**config.mk**
```make
export PLATFORM = asap7
export DESIGN_NAME = adder3
export DESIGN_NICKNAME = d
export VERILOG_FILES = /design/src/rtl/adder3.sv
export SDC_FILE = /design/constraint.sdc
export NUM_CORES = 1
export LEC_CHECK = 0
export BUFFER_PORTS_ARGS = -buffer_cell BUFx2_ASAP7_75t_R
export CAP_MARGIN = 15
export CELL_PAD_IN_SITES_DETAIL_PLACEMENT = 1
export CELL_PAD_IN_SITES_GLOBAL_PLACEMENT = 2
export CORE_AREA = 1 1 5.1 5.3
export CORNER = BC
export CTS_CLUSTER_DIAMETER = 5
export DETAILED_ROUTE_END_ITERATION = 8
export DIE_AREA = 0 0 6.1 6.3
export PLACE_DENSITY_LB_ADDON = 0.1
export SYNTH_ARGS = -nofsm -noshare
export SYNTH_HDL_FRONTEND = slang
export SYNTH_SLANG_ARGS = --single-unit
```
**constraint.sdc**
```tcl
# times in ps, capacitances in fF
create_clock -name clk -period 205 [get_ports clk]
set_clock_uncertainty 5 [all_clocks]
set_input_delay 10.25 -clock clk [delete_from_list [all_inputs] [get_ports clk]]
set_output_delay 10.25 -clock clk [all_outputs]
set_load 1 [all_outputs]
```
**src/rtl/adder3.sv**
```systemverilog
// Registered WIDTH-bit ripple-carry adder: {cout, sum} = a + b + cin, captured
// one cycle after an accepted input and flagged by out_valid.
module adder3 #(
   parameter int WIDTH = 3
) (
   input  logic             clk,
   input  logic             rst,
   input  logic             in_valid,
   input  logic [WIDTH-1:0] a,
   input  logic [WIDTH-1:0] b,
   input  logic             cin,
   output logic             out_valid,
   output logic [WIDTH-1:0] sum,
   output logic             cout
);

   logic [WIDTH:0]   carry;
   logic [WIDTH-1:0] sum_next;

   // Full-adder chain: carry[0] is cin and carry[WIDTH] becomes cout.
   always_comb begin
      carry    = '0;
      sum_next = '0;
      carry[0] = cin;
      for (int i = 0; i < WIDTH; i++) begin
         sum_next[i]  = a[i] ^ b[i] ^ carry[i];
         carry[i+1]   = (a[i] & b[i]) | (carry[i] & (a[i] ^ b[i]));
      end
   end

   // Reset wins over in_valid; idle cycles keep the last result and only drop out_valid.
   always_ff @(posedge clk) begin
      if (rst) begin
         out_valid <= 1'b0;
         sum       <= '0;
         cout      <= 1'b0;
      end else begin
         out_valid <= in_valid;
         if (in_valid) begin
            sum  <= sum_next;
            cout <= carry[WIDTH];
         end
      end
   end

endmodule

```
==> results.txt, run 1 <==
Setup TNS Final: 0 ps
filler cell count: 107
Final WS setup: 71.2 ps
Post-Route Utilization: 0.336
Synth Cell Area: 3.47 µm²
max-cap violations: 0
CTS buffer count: 3
Setup Fix Bufs, Post-CTS: 0
Starting Density: 0.212
via count: 253
Die H: 6.30 µm
Seq cells post-synth: 5
Clk Latency, worst-skew pair: 26 ps
CTS tree: done
CP Launch Type: input pin
Slew Viols, Final: 0
clk slew on worst S/H paths: 9 ps
final setup fails: 0
WHS: 2.76 ps
ANT nets after route: 0
Worst Path Required: 216 ps
clk buf depth: 2
unrepaired setup endpoints after global routing: false
# DRC: 0
Iteration-0 DRC Markers: 17
hold_buf cts: 0
Reg power frac: 0.393
Yosys cell types: 7
internal power: 78.7 µW
core area: 16.4 µm²
Post-Syn Instances: 26
critical path's top delay family: adder cells
Fmax achieved: 7470 MHz
Inserted Diodes: 0
row count: 15
Top Ports: 15
clock power share: 0.381
H-tree depth: 1
PwrDens: 19100 nW/µm²
critical path class: input pin to register
Die Width: 6.10 µm
Fin. Hold Viols: 0
Synthesis Warnings: 1
global placement routability congestion: 0.500
Buf/Inv on CP: 3
post-synth net total: 39
dpl hpwl: 61.9 µm
post-synthesis sequential area ratio: 0.420
clk root buf: BUFx2
crit-path max cell delay: 35 ps
min cycle time layout: 134 ps
VDD IR max: 2.94 mV
total wire length: 66 µm
Hold Crit Class: input pin to register
Avg Synthesized Cell Area: 0.133 µm²
status: complete, no violations
Slowest-stage cell, CP: FAx1
worst slew pin tran: 33.7 ps
CP most frequent cell: FAx1
DP Worst Slack: 38.7 ps
number of iterations in the first detailed-routing pass: 2
max-slew headroom at the worst pin: 0.895
most frequent cells in the layout: BUFx2, INVx1, DFFHQNx1
layout cell share with drive strength beyond 1: 0.535
NetSw: 26.7 µW
fin nets: 57
largest net degree at the start of global routing: 10
leak pwr: 0.00283 µW
CP endpoint kind: register
I/O Buffers: 14
CP max FO: 1
CTS Sinks: 5
final worst-path cycle share: 0.653
Sw Share: 0.253
wire per inst: 0.904 µm
post_cts resized: 0
part of the power in combinational logic: 0.226
Area Overhead vs Synth: 58.8%
total gr overflow: 0
CP cell instances: BUFx2, FAx1, INVx1, FAx1, INVx1, FAx1, NAND2x1, OA211x2
Die ar.: 38.4 µm²
vias in the first global route: 306
vias per inst: 3.47
GRT Overall Usage: 0.0277
arrival time at the worst endpoint: 145 ps
most common cell after layout, fill and taps aside: BUFx2
global-route wire length before repair: 123 µm
## metrics by stage
step / area (µm²) / instances / total power (µW)
6_report: 5.51 / 73 / 105
5_1_grt: 5.51 / 73 / 110
4_1_cts: 5.51 / 73 / 107
3_5_place_dp: 5.22 / 69 / 66.4
3_3_place_gp: 5.22 / 69 / 66.2
2_1_floorplan: 3.47 / 26 / 57.5
## worst paths after layout
kind,from,depth (start not counted),to,slack (ps)
max,b[0],8,sum[2],71
min,rst,3,out_valid,3
max reg2reg,sum[0],2,sum[0],129
min reg2reg,sum[1],2,sum[1],47
## routing by layer
metal	wire length (µm)	GRT usage	up-vias
M6	0	0	0
M4	10	0.0195	8
M7	0	0	-
M5	6	0.0316	0
M1	-	-	104
M2	22	0.0452	120
M3	27	0.0439	21
## tightest hold or removal path, cell delays in order
cell	delay, ps
BUFx2	10
INVx1	8
AND2x2	15
## final cells by class
type                       count  area [µm²]  share of cell area
multi-input combinational     12        1.52               0.275
sequential                     5        1.46               0.265
timing repair buffer          14        1.02               0.185
tap                           30       0.875               0.159
inverter                       8       0.350              0.0635
clock buffer                   4       0.292              0.0529
## cell usage after synthesis
master,count,area share
INVx1,8,0.10
DFFHQNx1,5,0.42
NAND2x1,4,0.10
FAx1,3,0.18
BUFx6f,1,0.042
OA211x2,4,0.13
AND2x2,1,0.025
## registers in the layout (all words and copies together), names as in the netlist
signal	cells
sum	3
cout	1
out_valid	1
## power groups by stage
stage | logic, µW | registers [µW] | clock network [µW]
floorplan | 15.4 | 42.1 | 0
global placement | 24.0 | 42.2 | 0
detailed placement | 24.2 | 42.2 | 0
CTS | 24.3 | 41.4 | 40.8
global route | 25.4 | 41.5 | 42.9
finish | 23.8 | 41.4 | 40.1
## cell families (layout without fill, tap and decap cells)
family          Yosys count  count (layout)  synth area share
compound gates            4               4             0.134
fa+ha+maj                 3               3             0.176
buf+inv                   9              26             0.143
flops                     5               5             0.420
simple gates              5               5             0.126
Note: power is estimated with default switching activity, not from simulation.
==> inputs of run 2 (changes only) <==
--- a/config.mk
+++ b/config.mk
@@ -5,15 +5,15 @@
 export SDC_FILE = /design/constraint.sdc
 export NUM_CORES = 1
 export LEC_CHECK = 0
+export ABC_AREA = 1
 export BUFFER_PORTS_ARGS = -buffer_cell BUFx2_ASAP7_75t_R
 export CAP_MARGIN = 15
 export CELL_PAD_IN_SITES_DETAIL_PLACEMENT = 1
 export CELL_PAD_IN_SITES_GLOBAL_PLACEMENT = 2
-export CORE_AREA = 1 1 5.1 5.3
+export CORE_UTILIZATION = 24
 export CORNER = BC
 export CTS_CLUSTER_DIAMETER = 5
 export DETAILED_ROUTE_END_ITERATION = 8
-export DIE_AREA = 0 0 6.1 6.3
 export PLACE_DENSITY_LB_ADDON = 0.1
 export SYNTH_ARGS = -nofsm -noshare
 export SYNTH_HDL_FRONTEND = slang
==> constraint.sdc (replaced) <==
# times in ps, capacitances in fF
create_clock -name clk -period 120 [get_ports clk]
set_clock_uncertainty 5 [all_clocks]
set_input_delay 6 -clock clk [delete_from_list [all_inputs] [get_ports clk]]
set_output_delay 6 -clock clk [all_outputs]
set_load 1 [all_outputs]
==> run 2 against run 1 <==
The run now ends with setup timing unresolved. First-iteration DRC count shrank 59%. Design area up 20%. Sequential share of layout area decreased by 4.5 points. Clock-buffer cell count stayed put. Clock power up 72%. Register-to-register slack got worse by 86 ps. Non-clock buffer count up 1.
==> results.txt, run 2 <==
Die ar.: 39.2 µm²
unrepaired setup endpoints after global routing: true
Avg Synthesized Cell Area: 0.145 µm²
most common cell after layout, fill and taps aside: BUFx2
Synth area leaders: DFFHQNx1, FAx1, AND2x4
row count: 15
top cells by count, synth: DFFHQNx1, INVx2, AND2x4, NOR2x2, OAI21x1
global placement routability congestion: 0.495
worst slew pin tran: 37.3 ps
number of iterations in the first detailed-routing pass: 2
violated checks: setup timing
Top Ports: 15
ANT nets after route: 0
Die Width: 6.26 µm
total gr overflow: 0
total wire length: 67 µm
max-cap violations: 0
WHS Endpoint: out_valid
arrival time at the worst endpoint: 133 ps
CP max FO: 1
wire per inst: 0.859 µm
I/O Buffers: 14
leak pwr: 0.00389 µW
hold depth: 2
hold_sp: in_valid
VDD IR max: 5.25 mV
Synth Cell Area: 4.36 µm²
max-slew headroom at the worst pin: 0.884
Seq cells post-synth: 5
clk root buf: BUFx2
core area: 17.1 µm²
post-synthesis sequential area ratio: 0.334
Buf/Inv on CP: 3
H-tree depth: 1
GRT Overall Usage: 0.0270
CTS tree: done
Slowest-stage cell, CP: FAx1
vias per inst: 3.49
Top reg by flops: sum
Non-Filler Instances: 78
CP endpoint kind: register
Area Overhead vs Synth: 52.2%
PwrDens: 30300 nW/µm²
Fin. Hold Viols: 0
placed cell count: 73
CTS Sinks: 5
CTS buffer count: 3
clk buf depth: 2
CP Launch Type: input pin
Final WS setup: -2.29 ps
clk slew on worst S/H paths: 9 ps
via count: 272
Worst Path Required: 131 ps
asr flop ratio synth: 0
Iteration-0 DRC Markers: 7
Fmax achieved: 8180 MHz
Hold Crit Class: input pin to register
crit-path max cell delay: 35 ps
Synthesis Warnings: 1
dpl hpwl: 64.4 µm
final setup fails: 1
biggest regs: sum (3), cout (1), out_valid (1)
max reg flops: 3
RR Endpoint: sum[0]
min cycle time layout: 122 ps
Die H: 6.26 µm
global-route wire length before repair: 120 µm
CP most frequent cell: FAx1
final worst-path cycle share: 1.02
Starting Density: 0.256
vias in the first global route: 332
Inserted Diodes: 0
layout cell share with drive strength beyond 1: 0.688
post-synth net total: 43
largest net degree at the start of global routing: 10
critical path's top delay family: adder cells
most frequent cells in the layout: BUFx2, INVx2, DFFHQNx1
critical path class: input pin to register
Post-Syn Instances: 30
Yosys cell types: 9
Setup Fix Bufs, Post-CTS: 0
status: finished, violations left
# DRC: 0
Clk Latency, worst-skew pair: 26 ps
fin nets: 62
CP cell instances: BUFx6f, FAx1, INVx1, FAx1, INVx1, FAx1, AND2x4, NOR2x2
reg-to-reg setup timing slack: 43 ps
Synth Flop Type: DFFHQNx1
Slew Viols, Final: 0
reg2reg start: sum[0]
Synth area leader: DFFHQNx1
Final Instance Area: 6.63 µm²
Synth top area share: 0.334
Cell Area, Placed: 6.11 µm²
reg2reg path depth: 3
run 2: changes by cell type after synthesis:
cell,delta
OAI21x1,+4
NOR2x2,+4
INVx1,-5
INVx2,+5
NAND2x1,-4
OA211x2,-4
AND2x4,+4
run 2: how the worst max path moves through the flow:
| stage | from | end | cells past startpoint |
|---|---|---|---|
| finish | b[0] | sum[2] | 8 |
| global route | b[0] | sum[2] | 8 |
| CTS | b[0] | sum[2] | 8 |
| detailed placement | b[0] | sum[2] | 8 |
| global placement | b[0] | sum[2] | 8 |
| floorplan | b[0] | sum[2] | 7 |
run 2: report_power, final:
part           leakage [µW]  switching (µW)  internal, µW
sequential         0.000800            2.48          69.3
clock              0.000174            25.4          43.6
combinational       0.00292            28.6          31.7
total               0.00389            56.5           145
run 2: per-layer routing:
| layer | wire [µm] | share of wire | track usage | vias to the layer above |
|---|---|---|---|---|
| M2 | 20 | 0.30 | 0.0455 | 137 |
| M6 | 0 | 0 | 0 | 0 |
| M4 | 12 | 0.18 | 0.0197 | 4 |
| M5 | 4 | 0.060 | 0.0249 | 0 |
| M7 | 0 | 0 | 0 | - |
| M1 | - | - | - | 114 |
| M3 | 29 | 0.43 | 0.0457 | 17 |
run 2: metrics by stage:
step           hold WS [ps]  TNS [ps]  utilization  power [µW]  setup slack, ps
5_1_grt                4.64     -10.2        0.389         207            -10.2
6_report               4.33     -2.29        0.389         201            -2.29
4_1_cts                4.36     -3.10        0.389         203            -3.10
2_1_floorplan          9.55     -16.9            -         116            -16.9
3_5_place_dp           24.4     -65.9        0.358         131            -39.2
3_3_place_gp           24.2     -60.0        0.358         130            -37.2
run 2: layout make-up:
cell class	instances	area, µm²
fill	112	10.4
multi-input combinational	16	2.33
sequential	5	1.46
timing repair buffer	15	1.25
tap	30	0.875
inverter	8	0.423
clock buffer	4	0.292
run 2: kinds of logic (layout without fill, tap and decap cells):
group	count (synthesis)	count (layout)	share of synthesized area
simple gates	9	9	0.288
buf+inv	9	27	0.130
flops	5	5	0.334
compound gates	4	4	0.107
fa+ha+maj	3	3	0.140
run 2: timing repair:
item                                   in CTS  in global routing
setup endpoints to repair                   1                  1
endpoints found under the hold margin       5                  0
resized for setup                           7                  0
gates cloned                                0                  0
hold buffers                                1                  0
==> inputs of run 3 (changes only) <==
==> config.mk (replaced) <==
export PLATFORM = asap7
export DESIGN_NAME = adder3
export DESIGN_NICKNAME = d
export VERILOG_FILES = /design/src/rtl/adder3.sv
export SDC_FILE = /design/constraint.sdc
export NUM_CORES = 1
export LEC_CHECK = 0
export ABC_AREA = 1
export BUFFER_PORTS_ARGS = -buffer_cell BUFx2_ASAP7_75t_R
export CAP_MARGIN = 15
export CORE_AREA = 1 1 5.1 5.3
export CORNER = BC
export CTS_CLUSTER_DIAMETER = 5
export DETAILED_ROUTE_END_ITERATION = 8
export DIE_AREA = 0 0 6.1 6.3
export SYNTH_ARGS = -nofsm -noshare
export SYNTH_HDL_FRONTEND = slang
export SYNTH_SLANG_ARGS = --single-unit
==> run 3 against run 2 <==
The flow now finishes without violations. Clock power about the same. Die area is 2.0% lower. Design area shrank 0.44%. Non-clock buffer count is the same. Hold slack lost 0.36 ps. Critical endpoint unchanged. Largest cell class unchanged.
==> results.txt, run 3 (same netlist as run 2, synthesis figures left out) <==
status: complete, no violations
final worst-path cycle share: 1.00
DP Worst Slack: -36.4 ps
Top reg by flops: sum
max reg flops: 3
RR Endpoint: sum[0]
Fmax achieved: 8330 MHz
most frequent cells in the layout: BUFx2, INVx2, DFFHQNx1
unrepaired setup endpoints after global routing: true
Slowest-stage cell, CP: FAx1
arrival time at the worst endpoint: 132 ps
H-tree depth: 1
Area Overhead vs Synth: 51.5%
global-route wire length before repair: 102 µm
Hold Crit Class: input pin to register
clk slew on worst S/H paths: 9 ps
CP Launch Type: input pin
Iteration-0 DRC Markers: 9
CP endpoint kind: register
total wire length: 58 µm
largest net degree at the start of global routing: 10
vias in the first global route: 270
vias per inst: 3.28
Top Ports: 15
CP cell instances: BUFx4f, FAx1, INVx1, FAx1, INVx1, FAx1, AND2x4, NOR2x2
Final WS setup: 0.000305 ps
row count: 15
core area: 16.4 µm²
Starting Density: 0.266
CP most frequent cell: FAx1
Cell Area, Placed: 6.11 µm²
via count: 256
min cycle time layout: 120 ps
max-slew headroom at the worst pin: 0.886
Die Width: 6.10 µm
I/O Buffers: 14
crit-path max cell delay: 34 ps
clk buf depth: 2
Buf/Inv on CP: 3
critical path class: input pin to register
reg2reg path depth: 3
reg2reg start: sum[0]
max-cap violations: 0
Worst Path Required: 132 ps
Die H: 6.30 µm
leak pwr: 0.00385 µW
PwrDens: 30300 nW/µm²
total gr overflow: 0
most common cell after layout, fill and taps aside: BUFx2
hold_sp: in_valid
CTS tree: done
CTS buffer count: 3
number of iterations in the first detailed-routing pass: 2
CP max FO: 1
Die ar.: 38.4 µm²
layout cell share with drive strength beyond 1: 0.688
# DRC: 0
VDD IR max: 5.04 mV
WHS Endpoint: out_valid
filler cell count: 88
worst slew pin tran: 36.5 ps
FF/Latch Area: 1.46 µm²
Final Instance Area: 6.60 µm²
critical path's top delay family: adder cells
GRT Overall Usage: 0.0237
ANT nets after route: 0
WHS: 3.97 ps
final setup fails: 0
Inserted Diodes: 0
Clk Latency, worst-skew pair: 26 ps
hold depth: 2
Slew Viols, Final: 0
reg-to-reg setup timing slack: 44 ps
fin nets: 62
CTS Sinks: 5
biggest regs: sum (3), cout (1), out_valid (1)
area of the multi-input gates: 2.33 µm²
Fin. Hold Viols: 0
dpl hpwl: 54.4 µm
wire per inst: 0.744 µm
global placement routability congestion: 0.479
clk root buf: BUFx2
## run 3: metrics by stage
stage | instances | total power, µW | util | setup TNS, ps
finish | 78 | 200 | 0.403 | 0
global route | 78 | 208 | 0.403 | -4.83
CTS | 78 | 202 | 0.403 | 0
detailed placement | 73 | 131 | 0.372 | -59.5
global placement | 73 | 130 | 0.372 | -58.3
floorplan | 30 | 116 | - | -16.9
## run 3: area by class of cell
class,instances,share of cell area
multi-input combinational,16,0.353
tap,30,0.132
inverter,8,0.0640
sequential,5,0.221
timing repair buffer,15,0.185
clock buffer,4,0.0442
## run 3: worst max path at each step
| stage | startpoint | end | depth (start not counted) |
|---|---|---|---|
| after floorplan | b[0] | sum[2] | 7 |
| after global placement | b[0] | sum[2] | 8 |
| after detailed placement | b[0] | sum[2] | 8 |
| after CTS | b[0] | sum[2] | 8 |
| after global routing | b[0] | sum[2] | 8 |
| final | a[0] | sum[2] | 8 |
## run 3: per-layer routing
layer / up-vias / track usage / wire length, µm
M5: 0 / 0.0305 / 5
M6: 0 / 0 / 0
M2: 118 / 0.0371 / 18
M7: - / 0 / 0
M1: 114 / - / -
M3: 18 / 0.0293 / 21
M4: 6 / 0.0264 / 13
## run 3: what timing repair did
item                                   in CTS  in global routing
endpoints found under the hold margin       5                  0
setup endpoints to repair                   1                  1
hold buffers                                1                  0
resized for setup                           6                  0
setup buffers                               0                  0
## run 3: worst reg2reg max path, stage delays in order (launching register included)
cell,delay (ps)
DFFHQNx1,37
INVx2,8
OAI21x1,10
NOR2x2,8
## run 3: power by group
part	total, µW	switching, µW	internal, µW
Clock	69.2	25.6	43.6
Combinational	59.3	28.1	31.2
Sequential	71.7	2.45	69.3
Total	200	56.1	144
